[src/rtl/ws2812_chain_tx.sv]
// WS2812/SK6812 chain serialiser: pulls colour words over valid/ready, emits them
// MSB-first as pulse-width coded bits, then holds the line low to latch the chain.
module ws2812_chain_tx #(
    parameter int CLK_HZ       = 12000000,
    parameter int BITS_PER_LED = 24,
    parameter int T0H_CYC      = 4,
    parameter int T1H_CYC      = 9,
    parameter int BIT_CYC      = 15,
    parameter int LATCH_CYC    = 3600,
    parameter int MAX_LEDS     = 1024,
    parameter int CNT_W        = 11
) (
    input  logic                    clk,
    input  logic                    reset,
    input  logic                    start,
    input  logic [CNT_W-1:0]        num_leds,
    input  logic [BITS_PER_LED-1:0] pix_data,
    input  logic                    pix_valid,
    output logic                    pix_ready,
    output logic                    dout,
    output logic                    busy,
    output logic                    done,
    output logic                    underrun
);

    // An illegal parameter set never starts a frame, so the line stays low.
    localparam bit CFG_OK = (CLK_HZ > 0)
                          && ((BITS_PER_LED == 24) || (BITS_PER_LED == 32))
                          && (BIT_CYC > T1H_CYC) && (LATCH_CYC > 0)
                          && (MAX_LEDS > 0) && (MAX_LEDS < (1 << CNT_W));

    localparam int CYC_MAX = (LATCH_CYC > BIT_CYC) ? LATCH_CYC : BIT_CYC;
    localparam int CYC_W   = $clog2(CYC_MAX + 1);
    localparam int IDX_W   = $clog2(BITS_PER_LED);

    localparam logic [CNT_W-1:0] MAX_N     = CNT_W'(MAX_LEDS);
    localparam logic [CNT_W-1:0] ZERO_N    = {CNT_W{1'b0}};
    localparam logic [CYC_W-1:0] BIT_LAST  = CYC_W'(BIT_CYC - 1);
    localparam logic [CYC_W-1:0] LATCH_END = CYC_W'(LATCH_CYC);
    localparam logic [IDX_W-1:0] IDX_LAST  = IDX_W'(BITS_PER_LED - 1);

    typedef enum logic [1:0] {
        ST_IDLE  = 2'd0,
        ST_FETCH = 2'd1,
        ST_SEND  = 2'd2,
        ST_LATCH = 2'd3
    } state_t;

    function automatic logic [CYC_W-1:0] high_time(input logic bit_val);
        if (bit_val) begin
            high_time = CYC_W'(T1H_CYC);
        end else begin
            high_time = CYC_W'(T0H_CYC);
        end
    endfunction

    state_t                  state_r, state_nx;
    logic [CYC_W-1:0]        cyc_r, cyc_nx;
    logic [IDX_W-1:0]        idx_r, idx_nx;
    logic [CNT_W-1:0]        rem_r, rem_nx;
    logic [BITS_PER_LED-1:0] shift_r, shift_nx;
    logic [BITS_PER_LED-1:0] buf_r, buf_nx;
    logic                    buf_full_r, buf_full_nx;
    logic                    underrun_r, underrun_nx;
    logic                    pix_ready_r, pix_ready_nx;
    logic                    dout_r, dout_nx;
    logic                    busy_r, busy_nx;
    logic                    done_r, done_nx;
    logic                    accept_s;
    logic                    boundary_s;
    logic [CNT_W-1:0]        n_s;

    // Next-state logic for the frame FSM, datapath and registered outputs.
    always_comb begin
        state_nx    = state_r;
        cyc_nx      = cyc_r;
        idx_nx      = idx_r;
        rem_nx      = rem_r;
        shift_nx    = shift_r;
        buf_nx      = buf_r;
        buf_full_nx = buf_full_r;
        underrun_nx = underrun_r;
        accept_s    = pix_valid && pix_ready_r;
        boundary_s  = (cyc_r == BIT_LAST) && (idx_r == IDX_LAST);
        n_s         = (num_leds > MAX_N) ? MAX_N : num_leds;

        case (state_r)
            ST_IDLE: begin
                if (start && CFG_OK) begin
                    underrun_nx = 1'b0;
                    cyc_nx      = {CYC_W{1'b0}};
                    idx_nx      = {IDX_W{1'b0}};
                    buf_full_nx = 1'b0;
                    rem_nx      = n_s;
                    if (n_s == ZERO_N) begin
                        state_nx = ST_LATCH;
                    end else begin
                        state_nx = ST_FETCH;
                    end
                end else begin
                    state_nx = ST_IDLE;
                end
            end
            ST_FETCH: begin
                if (accept_s) begin
                    shift_nx = pix_data;
                    rem_nx   = rem_r - CNT_W'(1);
                    cyc_nx   = {CYC_W{1'b0}};
                    idx_nx   = {IDX_W{1'b0}};
                    state_nx = ST_SEND;
                end else begin
                    state_nx = ST_FETCH;
                end
            end
            ST_SEND: begin
                if (accept_s && !boundary_s) begin
                    buf_nx      = pix_data;
                    buf_full_nx = 1'b1;
                end else begin
                    buf_nx = buf_r;
                end
                if (cyc_r == BIT_LAST) begin
                    cyc_nx = {CYC_W{1'b0}};
                    if (idx_r == IDX_LAST) begin
                        idx_nx = {IDX_W{1'b0}};
                        if (rem_r == ZERO_N) begin
                            state_nx = ST_LATCH;
                        end else if (buf_full_r) begin
                            shift_nx    = buf_r;
                            buf_full_nx = 1'b0;
                            rem_nx      = rem_r - CNT_W'(1);
                        end else if (accept_s) begin
                            // Word arriving exactly on the boundary goes straight in.
                            shift_nx = pix_data;
                            rem_nx   = rem_r - CNT_W'(1);
                        end else begin
                            underrun_nx = 1'b1;
                            state_nx    = ST_LATCH;
                        end
                    end else begin
                        idx_nx   = idx_r + IDX_W'(1);
                        shift_nx = shift_r << 1;
                    end
                end else begin
                    cyc_nx = cyc_r + CYC_W'(1);
                end
            end
            ST_LATCH: begin
                buf_full_nx = 1'b0;
                if (cyc_r == LATCH_END) begin
                    cyc_nx   = {CYC_W{1'b0}};
                    state_nx = ST_IDLE;
                end else begin
                    cyc_nx = cyc_r + CYC_W'(1);
                end
            end
            default: begin
                state_nx = ST_IDLE;
                cyc_nx   = {CYC_W{1'b0}};
            end
        endcase

        pix_ready_nx = (state_nx == ST_FETCH)
                     || ((state_nx == ST_SEND) && (rem_nx != ZERO_N) && !buf_full_nx);
        dout_nx      = (state_nx == ST_SEND)
                     && (cyc_nx < high_time(shift_nx[BITS_PER_LED-1]));
        busy_nx      = (state_nx != ST_IDLE);
        done_nx      = (state_nx == ST_LATCH) && (cyc_nx == LATCH_END);
    end

    // State, datapath and output registers; reset drops the line at once.
    always_ff @(posedge clk or negedge reset) begin
        if (!reset) begin
            state_r     <= ST_IDLE;
            cyc_r       <= {CYC_W{1'b0}};
            idx_r       <= {IDX_W{1'b0}};
            rem_r       <= {CNT_W{1'b0}};
            shift_r     <= {BITS_PER_LED{1'b0}};
            buf_r       <= {BITS_PER_LED{1'b0}};
            buf_full_r  <= 1'b0;
            underrun_r  <= 1'b0;
            pix_ready_r <= 1'b0;
            dout_r      <= 1'b0;
            busy_r      <= 1'b0;
            done_r      <= 1'b0;
        end else begin
            state_r     <= state_nx;
            cyc_r       <= cyc_nx;
            idx_r       <= idx_nx;
            rem_r       <= rem_nx;
            shift_r     <= shift_nx;
            buf_r       <= buf_nx;
            buf_full_r  <= buf_full_nx;
            underrun_r  <= underrun_nx;
            pix_ready_r <= pix_ready_nx;
            dout_r      <= dout_nx;
            busy_r      <= busy_nx;
            done_r      <= done_nx;
        end
    end

    assign pix_ready = pix_ready_r;
    assign dout      = dout_r;
    assign busy      = busy_r;
    assign done      = done_r;
    assign underrun  = underrun_r;

endmodule

[config.mk]
export PLATFORM = ihp-sg13g2
export DESIGN_NAME = ws2812_chain_tx
export DESIGN_NICKNAME = d
export VERILOG_FILES = /design/src/rtl/ws2812_chain_tx.sv
export SDC_FILE = /design/constraint.sdc
export NUM_CORES = 1
export LEC_CHECK = 0
export BUFFER_PORTS_ARGS = -buffer_cell sg13g2_buf_2
export CAP_MARGIN = 20
export CELL_PAD_IN_SITES_DETAIL_PLACEMENT = 1
export CELL_PAD_IN_SITES_GLOBAL_PLACEMENT = 1
export CORE_MARGIN = 20
export CORE_UTILIZATION = 45
export CTS_BUF_LIST = sg13g2_buf_4
export CTS_CLUSTER_DIAMETER = 40
export CTS_CLUSTER_SIZE = 8
export DETAILED_ROUTE_END_ITERATION = 6
export PLACE_DENSITY_LB_ADDON = 0.25
export SYNTH_ARGS = -nofsm -noshare
export SYNTH_HDL_FRONTEND = slang
export SYNTH_SLANG_ARGS = --single-unit
[constraint.sdc]
create_clock -name clk -period 1.5 [get_ports clk]
set_input_delay 0.075 -clock clk [delete_from_list [all_inputs] [get_ports clk]]
set_output_delay 0.075 -clock clk [all_outputs]
set_load 0.1 [all_outputs]
# [Word level (Yosys, flattened, before mapping)]
# Cells that the tools add are included.
[totals] out_inout_bits=5 word_cells=107 inputBits=39 regBits=84
[classes] n_reduce_logical=22 order_cmp=2 n_eq_ne=18 mux=49 n_addsub=3
[op_table] cell="$mux W24" n=5
[op_table] cell="$mux W11" n=7
[op_table] cell="$mux W12" n=4
[op_table] cell="$pmux W12 S4" n=1
[op_table] cell="$pmux W24 S2" n=1
[op_table] cell="$pmux W11 S3" n=1
[op_table] cell="$eq A12 B12 Y1 const B" n=2
[op_table] cell="$logic_not A11 Y1" n=2
[op_table] cell="$mux W5" n=4
[op_table] cell="$mux W2" n=9
[op_table] cell="$pmux W5 S3" n=1
[op_table] cell="$ne A2 B2 Y1 const B" n=7
[op_table] cell="$add A12 B1 Y12 const B" n=1
[op_table] cell="$eq A12 B4 Y1 const B" n=1
[op_table] cell="$lt A12 B12 Y1" n=1
[op_table] cell="$mux W1" n=12
[op_table] cell="$gt A11 B11 Y1 const B" n=1
[op_table] cell="$reduce_bool A11 Y1" n=1
[op_table] cell="$sub A11 B1 Y11 const B" n=1
[op_table] cell="$eq A2 B2 Y1 const B" n=4
[op_table] cell="$pmux W2 S4" n=1
[op_table] cell="$logic_and A1 B1 Y1" n=7
[op_table] cell="$reduce_and A7 Y1" n=1
[op_table] cell="$reduce_bool A2 Y1" n=3
[op_table] cell="other kinds (14)" n=16

# [Depth between registers and ports, before layout]
# Gate-level depths: netlist of the first run.
[depth] ltp_word=13 mapped_depth=12 mapped_depth_nobuf=10

# [Least setup slack after synthesis of the first run]
# OpenSTA, ideal clock, no wires.
[synth_path] kind="flip-flop to flip-flop" from="reg pix_ready_r, in the netlist pix_ready" to="reg pix_ready_r, in the netlist pix_ready" stages_incl_launch_ff=11 n_path_buf=2 setup_time_ps=126 period_less_slack_ps=1764 required_ps=1374 path_slack_ps=-264 arrival_ps=1638 cell_sequence="dfrbpq_1 nand3_1 buf_1 a21o_1 buf_1 and2_1 a221oi_1 nand4_1 nor4_2 and3_1 a21oi_2"
[synth_between] elab_chain_len=11 elab_cells_between_ends=28 classes_between="eq/ne: 2; mux: 19; reduce/logical: 7"
[synth_rtl] element="from (decl)" line="65" source="logic pix_ready_r, pix_ready_nx;"
[synth_rtl] element="from (signal assigned)" line="195" source="pix_ready_r <= pix_ready_nx;"
[synth_rtl] element="$logic_and A1 B1 Y1 *" line="83" source="accept_s = pix_valid && pix_ready_r;"
[synth_rtl] element="$mux W11 *" line="105, 132"
[synth_rtl] element="$mux W11" line="128" source="end else if (buf_full_r) begin"
[synth_rtl] element="$mux W11" line="126" source="if (rem_r == ZERO_N) begin"
[synth_rtl] element="$mux W11" line="124" source="if (idx_r == IDX_LAST) begin"
[synth_rtl] element="$mux W11" line="122" source="if (cyc_r == BIT_LAST) begin"
[synth_rtl] element="$pmux W11 S3 *" line="87" source="case (state_r)"
[synth_rtl] element="via rem_nx[8]" line="60" source="logic [CNT_W-1:0] rem_r, rem_nx;"
[synth_rtl] element="$reduce_bool A11 Y1 *" line="164" source="|| ((state_nx == ST_SEND) && (rem_nx != ZERO_N) && !buf_full_nx);"
[synth_rtl] element="$logic_and A1 B1 Y1 * (2 in series)" line="164"
[synth_rtl] element="$logic_or A1 B1 Y1 *" line="164"
[synth_rtl] element="via pix_ready_nx" line="65"
# The timed path passes the listed nets; every way through them passes the cells marked *.
# A chain may end at the register's enable or synchronous reset.

# [Final worst setup path of the first run]
[layout_path] from="reg rem_r[7]" to="reg pix_ready_r, in the netlist pix_ready"
[layout_between] elab_cells_between_ends=24 classes_between="add/sub: 1; eq/ne: 2; mux: 15; reduce/logical: 6"
[layout_lines] element="from (decl)" line="60"
[layout_lines] element="from (signal assigned)" line="177" source="rem_r <= {CNT_W{1'b0}};"
[layout_lines] element="from (signal assigned)" line="190" source="rem_r <= rem_nx;"
[layout_lines] element="$logic_not A11 Y1" line="126"
[layout_lines] element="$mux W11" line="126"
[layout_lines] element="$mux W11" line="124"
[layout_lines] element="$mux W11" line="122"
[layout_lines] element="$pmux W11 S3" line="87"
[layout_lines] element="via rem_nx[5]" line="60"
[layout_lines] element="$reduce_bool A11 Y1" line="164"
[layout_lines] element="$logic_and A1 B1 Y1 (2 in series)" line="164"
[layout_lines] element="$logic_or A1 B1 Y1" line="164"
[layout_lines] element="via pix_ready_nx" line="65"
# The timed path passes the listed nets, and every way through them passes these cells.

==> flow_summary.json, run 1 <==
{
  "vias_per_cell": 6.52,
  "synth-seq-area-share_pct": 43.9,
  "wl_um": 23800,
  "final_common_cell": "buf_1",
  "fill_cells": 1396,
  "worst_slack_ns": -0.163,
  "crit_fanout": 6,
  "port_buffers": 43,
  "synth.yosys.warnings": 1,
  "drtPass1Iterations": 5,
  "syn-num-nets": 621,
  "clk_pin_slew_ns": 0.05,
  "start_kind": "flip-flop",
  "crit_path_end_kind": "flip-flop",
  "clock_latency_ns": 0.29,
  "setup_viol": 25,
  "max-cap-violations": 0,
  "holdPathEnd": "rem_r[2]",
  "start_util_pct": 46.5,
  "drive_above_1_share_pct": 17.8,
  "core-area_um2": 20100,
  "die_x_um": 184,
  "dpl_worst_slack_ns": -0.143,
  "rsz0062_at_grt": "true",
  "dpl.cell_count": 732,
  "synthCells": 582,
  "reg2regPathDepth": 9,
  "drv_fanout": 1,
  "skew_ns": 0.00772,
  "worst_pin_slew_ns": 0.327,
  "hold_class": "in2reg",
  "cts_buffers": 17,
  "dr_total_vias": 5283,
  "grt_pass1_wl_um": 36600,
  "power_density_nw_per_um2": 796,
  "gr-total-overflow": 0,
  "drtIter0Drc": 353,
  "nets": 839,
  "stdcell_count": 810,
  "fin_crit_sh_pct": 111,
  "routedWlPerCell_um": 29.4,
  "cp.required_ns": 1.67,
  "cts_tree": "built",
  "leakage_nw": 507,
  "gp_congestion": 0.499,
  "hold_viol": 0,
  "final_cell_mix": "buf_1, dfrbpq_1, buf_2",
  "hold_depth": 3,
  "grt_max_degree": 17,
  "synth.cell_area_um2": 9370,
  "r2r_setup_slack_ns": -0.16,
  "die-area_um2": 34000,
  "rr_endpoint": "pix_ready",
  "max_freq_mhz": 601,
  "finalCriticalPeriod_ns": 1.66,
  "diodes": 0,
  "synth_seq_cells": 84,
  "r2r-start": "rem_r[7]",
  "ir_drop_uv": 9300,
  "ys.flop_type": "dfrbpq_1",
  "globalRouteTotalUtil_pct": 9.34,
  "drc_errors": 0,
  "violations": "fanout limit, setup timing",
  "clockRootBuffer": "buf_4",
  "tap_cells": 0,
  "die_h_um": 184,
  "criticalPathCategory": "reg2reg",
  "slew_violations": 0,
  "boundaryPins": 44,
  "h-tree-depth": 4,
  "grt_pass1_vias": 5521,
  "area_growth_pct": 24.9,
  "min-delay-start": "num_leds[2]",
  "clockBufferDepth": 2,
  "hpwl_um": 17400,
  "antenna_found_initial": 0,
  "antenna_left": 0,
  "outcome": "finished with violations",
  "cts.sinks": 84,
  "arrival_ns": 1.83,
  "max_slew_margin_pct": 87.0,
  "yosysUniqueCellTypes": 36,
  "avgSynthCellArea_um2": 16.1,
  "num_rows": 37
}
-- routing by layer --
metal	vias to the layer above	part of all wire (%)	wire, um	global-route usage [%]
Metal1	2601	-	-	-
Metal2	2537	54	12900	24.3
Metal3	145	42	9950	14.0
Metal4	0	3.9	926	0.294
Metal5	-	0	0	0
-- cells in the mapped netlist (3+ instances only) --
library cell / count / area share (%)
a21o_1: 30 / 4.1
a21oi_1: 42 / 4.1
a221oi_1: 4 / 0.62
a22oi_1: 36 / 4.2
and2_1: 29 / 2.8
and3_1: 5 / 0.68
buf_1: 34 / 2.6
buf_2: 5 / 0.48
buf_4: 9 / 1.4
dfrbpq_1: 84 / 44
inv_1: 21 / 1.2
mux2_1: 49 / 9.5
nand2_1: 28 / 2.2
nand2_2: 3 / 0.35
nand2b_1: 12 / 1.2
nand3_1: 25 / 2.4
nand4_1: 7 / 0.81
nor2_1: 22 / 1.7
nor2b_1: 8 / 0.77
nor3_1: 19 / 1.8
nor4_1: 9 / 1.0
nor4_2: 5 / 1.2
o21ai_1: 58 / 5.6
or2_1: 9 / 0.87
or3_1: 5 / 0.68
xnor2_1: 8 / 1.2
-- sequential cells by signal, summed over array words and instances (netlist names) --
signal	cells
buf_r	24
shift_r	24
cyc_r	12
rem_r	11
idx_r	5
state_r	2
buf_full_r	1
busy	1
done	1
dout	1
pix_ready	1
underrun	1
-- area by class of cell --
cell class | count | area [um2] | share of cell area [%]
inverters | 21 | 114 | 0.976
flip-flops and latches | 84 | 4120 | 35.2
repair buffers | 249 | 2380 | 20.4
clock buffers | 17 | 247 | 2.11
multi-input cells | 427 | 4770 | 40.8
clock inverters | 12 | 65.3 | 0.558
-- per-stage QoR --
stage	utilization (%)	TNS, ns	area (um2)	total power, W	hold WS (ns)
3_5_place_dp	52.4	-2.88	10600	0.00798	0.281
3_3_place_gp	52.4	-2.19	10600	0.00783	0.279
5_1_grt	58.1	-5.07	11700	0.00982	0.0368
2_1_floorplan	-	-0.0708	9410	0.00701	0.172
6_report	58.1	-2.83	11700	0.00932	0.0558
4_1_cts	56.7	-1.81	11400	0.00912	0.00767
-- repair_timing --
action / in CTS / in global routing
pin swaps: 36 / 16
setup endpoints to repair: 29 / 47
hold endpoints to repair: 24 / 3
gates resized for setup: 14 / 33
setup buffers: 13 / 15
hold buffers: 24 / 2
-- report_power, final --
part,internal [W],switching [W]
combinational,0.00167,0.00192
sequential,0.00433,0.000391
clock,0.000439,0.000570
total,0.00644,0.00288
-- critical path, cell delays in order (launching register included) --
cell      delay, ns
dfrbpq_1       0.22
or4_1          0.20
nor4_2         0.21
buf_8          0.14
nor3_1         0.04
a221oi_1       0.21
nand3_1        0.16
nor3_1         0.13
and3_1         0.17
a21oi_2        0.06
-- worst max-delay path by stage --
stage	cells after the start	slack [ns]	from	to
final	9	-0.16	rem_r[7]	pix_ready
after global routing	10	-0.25	rem_r[3]	pix_ready
after CTS	9	-0.11	rem_r[3]	pix_ready
after detailed placement	9	-0.14	rem_r[1]	pix_ready
after global placement	9	-0.12	rem_r[1]	pix_ready
after floorplan	10	-0.06	rem_r[1]	pix_ready
-- kinds of logic after synthesis --
| family | Yosys count | synth area share [%] |
|---|---|---|
| AO/OA/AOI/OAI | 172 | 18.8 |
| buffers and inverters | 71 | 6.24 |
| multiplexers | 49 | 9.49 |
| AND/OR/NAND/NOR | 196 | 19.9 |
| flip-flops | 84 | 43.9 |
| XOR/XNOR | 10 | 1.55 |
No activity file was read; power rests on OpenSTA's default activity.
==> run 2, diff against run 1 <==
--- a/config.mk
+++ b/config.mk
@@ -15,7 +15,7 @@
 export CTS_CLUSTER_DIAMETER = 40
 export CTS_CLUSTER_SIZE = 8
 export DETAILED_ROUTE_END_ITERATION = 6
-export PLACE_DENSITY_LB_ADDON = 0.25
+export PLACE_DENSITY = 0.83
 export SYNTH_ARGS = -nofsm -noshare
 export SYNTH_HDL_FRONTEND = slang
 export SYNTH_SLANG_ARGS = --single-unit
==> flow_summary.json, run 2 (same netlist as run 1, synthesis figures left out) <==
{
  "outcome": "finished with violations",
  "violations": "fanout limit, setup timing",
  "finalPower_w": 0.00962,
  "dr_total_vias": 5520,
  "clock_latency_ns": 0.31,
  "gr-total-overflow": 0,
  "dpl.cell_count": 715,
  "wl_metal2_um": 13700,
  "max_slew_margin_pct": 84.4,
  "worst_slack_ns": -0.163,
  "slew_violations": 0,
  "die-area_um2": 34000,
  "finalCriticalPeriod_ns": 1.66,
  "antenna_found_initial": 0,
  "clk_pin_slew_ns": 0.05,
  "hold_viol": 0,
  "hold_class": "in2reg",
  "die_x_um": 184,
  "globalRouteTotalUtil_pct": 9.73,
  "clockBufferDepth": 2,
  "criticalPathCategory": "reg2reg",
  "cp.required_ns": 1.68,
  "max_freq_mhz": 601,
  "cts_tree": "built",
  "num_rows": 37,
  "rsz0062_at_grt": "true",
  "drc_errors": 0,
  "nets": 840,
  "crit_path_end_kind": "flip-flop",
  "area_growth_pct": 27.2,
  "gp_congestion": 0.510,
  "highest-signal-layer": "Metal5",
  "grt_max_degree": 17,
  "wl_metal3_um": 10100,
  "diodes": 0,
  "drive_above_1_share_pct": 19.8,
  "hpwl_um": 16900,
  "arrival_ns": 1.85,
  "metal4_length_um": 1350,
  "die_h_um": 184,
  "drtIter0Drc": 345,
  "h-tree-depth": 4,
  "setup_viol": 29,
  "max-cap-violations": 0,
  "leakage_nw": 494,
  "routedWlPerCell_um": 31.0,
  "drtPass1Iterations": 5,
  "ir_drop_uv": 13200,
  "start_util_pct": 46.5,
  "core-area_um2": 20100,
  "grt_pass1_wl_um": 38100,
  "wl_um": 25200,
  "fin_crit_sh_pct": 111,
  "cts.sinks": 84,
  "stdcell_count": 814,
  "worst_pin_slew_ns": 0.390,
  "tap_cells": 0,
  "drv_fanout": 1,
  "cts_buffers": 17,
  "boundaryPins": 44,
  "vias_per_cell": 6.78,
  "reg_top3": "buf_r x24, shift_r x24, cyc_r x12",
  "clockRootBuffer": "buf_4",
  "grt_pass1_vias": 5565,
  "final_cell_mix": "buf_1, dfrbpq_1, buf_2",
  "power_density_nw_per_um2": 807,
  "skew_ns": 0.0122,
  "antenna_left": 0,
  "crit_fanout": 4,
  "final_common_cell": "buf_1",
  "port_buffers": 43,
  "start_kind": "flip-flop"
}
## run 2: cell types whose count changed in the layout (fill, tap and decap cells not counted), sizes merged
cell	delta
buf	+3
dlygate4sd3	-2
inv	+3
## run 2: per-stage QoR
step	hold WS, ns	TNS, ns	util [%]	area [um2]	worst slack (ns)
after floorplan	0.172	-0.0708	-	9410	-0.0605
after global placement	0.280	-0.523	52.3	10500	-0.0907
after detailed placement	0.280	-1.83	52.3	10500	-0.125
after CTS	0.0198	-0.931	57.5	11600	-0.0745
after global routing	0.00787	-4.79	59.2	11900	-0.277
final	0.0368	-2.29	59.2	11900	-0.163
## run 2: power breakdown
group / internal [W] / switching, W / total, W
logic: 0.00180 / 0.00203 / 0.00383
clock network: 0.000445 / 0.000593 / 0.00104
registers: 0.00434 / 0.000409 / 0.00475
## run 2: timing repair
action	in CTS	in global routing
endpoints found under the setup margin	41	59
hold buffers	24	0
endpoints found under the hold margin	24	0
setup buffers	24	21
resized for setup	24	42
pin swaps	37	35
## run 2: worst paths after layout
| kind | slack (ns) | to | start | depth (start not counted) |
|---|---|---|---|---|
| hold reg to reg | 0.32 | underrun | underrun | 2 |
| max in group asynchronous | 0.94 | buf_r[9] | reset | 3 |
| setup reg to reg | -0.16 | pix_ready | rem_r[4] | 10 |
| hold / removal | 0.04 | rem_r[3] | num_leds[3] | 3 |
| setup / recovery | -0.16 | pix_ready | rem_r[4] | 10 |
| min in group asynchronous | 0.11 | rem_r[0] | reset | 2 |
## run 2: cell type report
| type | instances | area (um2) |
|---|---|---|
| Fill cell | 1378 | 8220 |
| Multi-Input combinational cell | 427 | 4820 |
| Sequential cell | 84 | 4130 |
| Timing Repair Buffer | 250 | 2520 |
| Clock buffer | 17 | 247 |
| Inverter | 21 | 114 |
| Clock inverter | 15 | 81.6 |
## run 2: critical path, stage by stage (launching register included)
cell and delay, ns:
dfrbpq_1 0.19, or4_1 0.25, buf_1 0.14, or2_2 0.18
o21ai_1 0.12, or2_1 0.10, nand4_1 0.13, buf_2 0.12
nor4_2 0.09, and3_1 0.17, a21oi_2 0.06
## run 2: metal layers
metal	track usage [%]	up-vias
Metal1	-	2605
Metal2	26.7	2678
Metal3	13.7	233
Metal4	0.120	4
Metal5	0	-
==> run 3, diff against run 2 <==
--- a/config.mk
+++ b/config.mk
@@ -7,14 +7,13 @@
 export LEC_CHECK = 0
 export BUFFER_PORTS_ARGS = -buffer_cell sg13g2_buf_2
 export CAP_MARGIN = 20
-export CELL_PAD_IN_SITES_DETAIL_PLACEMENT = 1
-export CELL_PAD_IN_SITES_GLOBAL_PLACEMENT = 1
 export CORE_MARGIN = 20
-export CORE_UTILIZATION = 45
+export CORE_UTILIZATION = 56
 export CTS_BUF_LIST = sg13g2_buf_4
-export CTS_CLUSTER_DIAMETER = 40
+export CTS_CLUSTER_DIAMETER = 100
 export CTS_CLUSTER_SIZE = 8
 export DETAILED_ROUTE_END_ITERATION = 6
+export HOLD_SLACK_MARGIN = 0.15
 export PLACE_DENSITY = 0.83
 export SYNTH_ARGS = -nofsm -noshare
 export SYNTH_HDL_FRONTEND = slang
==> flow_summary.json, run 3 (same netlist as run 1, synthesis figures left out) <==
{
  "core-area_um2": 16100,
  "min-delay-start": "num_leds[0]",
  "hold_viol": 0,
  "nets": 811,
  "antenna_left": 0,
  "hold_slack_ns": 0.101,
  "violations": "fanout limit, setup timing",
  "cp.required_ns": 1.67,
  "drtIter0Drc": 446,
  "crit_fanout": 6,
  "wl_um": 20300,
  "grt_pass1_wl_um": 32100,
  "die_x_um": 169,
  "h-tree-depth": 4,
  "routedWlPerCell_um": 25.8,
  "finalCriticalPeriod_ns": 1.65,
  "fill_cells": 739,
  "reg_top3": "buf_r x24, shift_r x24, cyc_r x12",
  "outcome": "finished with violations",
  "gr-total-overflow": 0,
  "metal4_length_um": 1330,
  "cts_buffers": 17,
  "wl_metal2_um": 10300,
  "clockRootBuffer": "buf_4",
  "final_common_cell": "buf_1",
  "cp-startpoint": "cyc_r[9]",
  "max-cap-violations": 0,
  "globalRouteTotalUtil_pct": 9.52,
  "power_density_nw_per_um2": 791,
  "antenna_found_initial": 0,
  "drive_above_1_share_pct": 16.2,
  "diodes": 0,
  "drtPass1Iterations": 5,
  "tap_cells": 0,
  "die-area_um2": 28700,
  "worst_slack_ns": -0.146,
  "finalPower_w": 0.00907,
  "port_buffers": 43,
  "seq_area_um2": 4120,
  "boundaryPins": 44,
  "ir_drop_uv": 11500,
  "r2r-start": "cyc_r[9]",
  "drc_errors": 0,
  "gp_congestion": 0.526,
  "clk_pin_slew_ns": 0.05,
  "dr_total_vias": 5252,
  "final_cell_mix": "buf_1, dfrbpq_1, buf_2",
  "wl_metal3_um": 8580,
  "start_util_pct": 58.2,
  "setup_viol": 29,
  "skew_ns": 0.0118,
  "clock_latency_ns": 0.29,
  "num_rows": 33,
  "die_h_um": 169,
  "hpwl_um": 15300,
  "grt_pass1_vias": 5155,
  "clockBufferDepth": 2,
  "setup_tns_ns": -1.31,
  "max_freq_mhz": 608,
  "arrival_ns": 1.82,
  "grt_max_degree": 17,
  "vias_per_cell": 6.69,
  "cts_tree": "built",
  "crit_path_end_kind": "flip-flop",
  "start_kind": "flip-flop",
  "hold_class": "in2reg",
  "max_slew_margin_pct": 85.3,
  "fin_util_pct": 71.2,
  "fin_crit_sh_pct": 110,
  "drv_fanout": 1,
  "criticalPathCategory": "reg2reg",
  "multi_input_area_um2": 4770,
  "highest-signal-layer": "Metal5",
  "area_growth_pct": 22.5,
  "worst_pin_slew_ns": 0.368,
  "slew_violations": 0,
  "cts.sinks": 84,
  "leakage_nw": 367,
  "rsz0062_at_grt": "true"
}
-- run 3: cell types whose count changed in the layout (fill, tap and decap cells not counted), sizes merged --
cell | before | now
buf | 243 | 205
dlygate4sd3 | 24 | 33
-- run 3: path summary, 6_finish.rpt --
path,endpoint,slack [ns],depth (start not counted)
hold / removal,rem_r[0],0.10,4
min in group asynchronous,rem_r[9],0.37,2
max in group asynchronous,buf_r[9],0.58,4
setup reg to reg,pix_ready,-0.15,9
setup / recovery,pix_ready,-0.15,9
hold reg to reg,idx_r[4],0.31,2
-- run 3: repair_timing --
item,4_1_cts,5_1_grt
setup buffers,8,13
hold buffers,32,1
endpoints found under the setup margin,45,49
resized for setup,13,20
hold endpoints to repair,39,2
pin swaps,14,14
-- run 3: critical path, cell delays in order, from the launching register on --
cell      delay, ns
dfrbpq_2       0.21
nor4_2         0.24
buf_1          0.14
nand3_1        0.11
nor4_2         0.29
a21oi_2        0.15
o21ai_1        0.16
nor3_1         0.08
and3_1         0.10
a21oi_2        0.06
-- run 3: cell type report --
class / count / share of cell area [%]
multi-input cells: 427 / 41.6
inverters: 21 / 0.996
flip-flops and latches: 84 / 35.9
repair buffers: 221 / 18.6
clock inverters: 15 / 0.712
clock buffers: 17 / 2.15
-- run 3: layer usage --
metal | up-vias | track usage [%]
Metal4 | 6 | 0.337
Metal1 | 2548 | -
Metal2 | 2439 | 24.8
Metal5 | - | 0
Metal3 | 259 | 14.2
-- run 3: power by group --
part	total [W]	internal [W]	switching [W]
logic	0.00339	0.00158	0.00181
registers	0.00470	0.00433	0.000369
clock network	0.000987	0.000444	0.000543
-- run 3: per-stage QoR --
stage / instances / cell area, um2 / worst slack, ns
after floorplan: 582 / 9410 / -0.0605
after global placement: 705 / 10300 / -0.0648
after detailed placement: 705 / 10300 / -0.110
after CTS: 777 / 11300 / -0.0821
after global routing: 785 / 11500 / -0.215
final: 785 / 11500 / -0.146
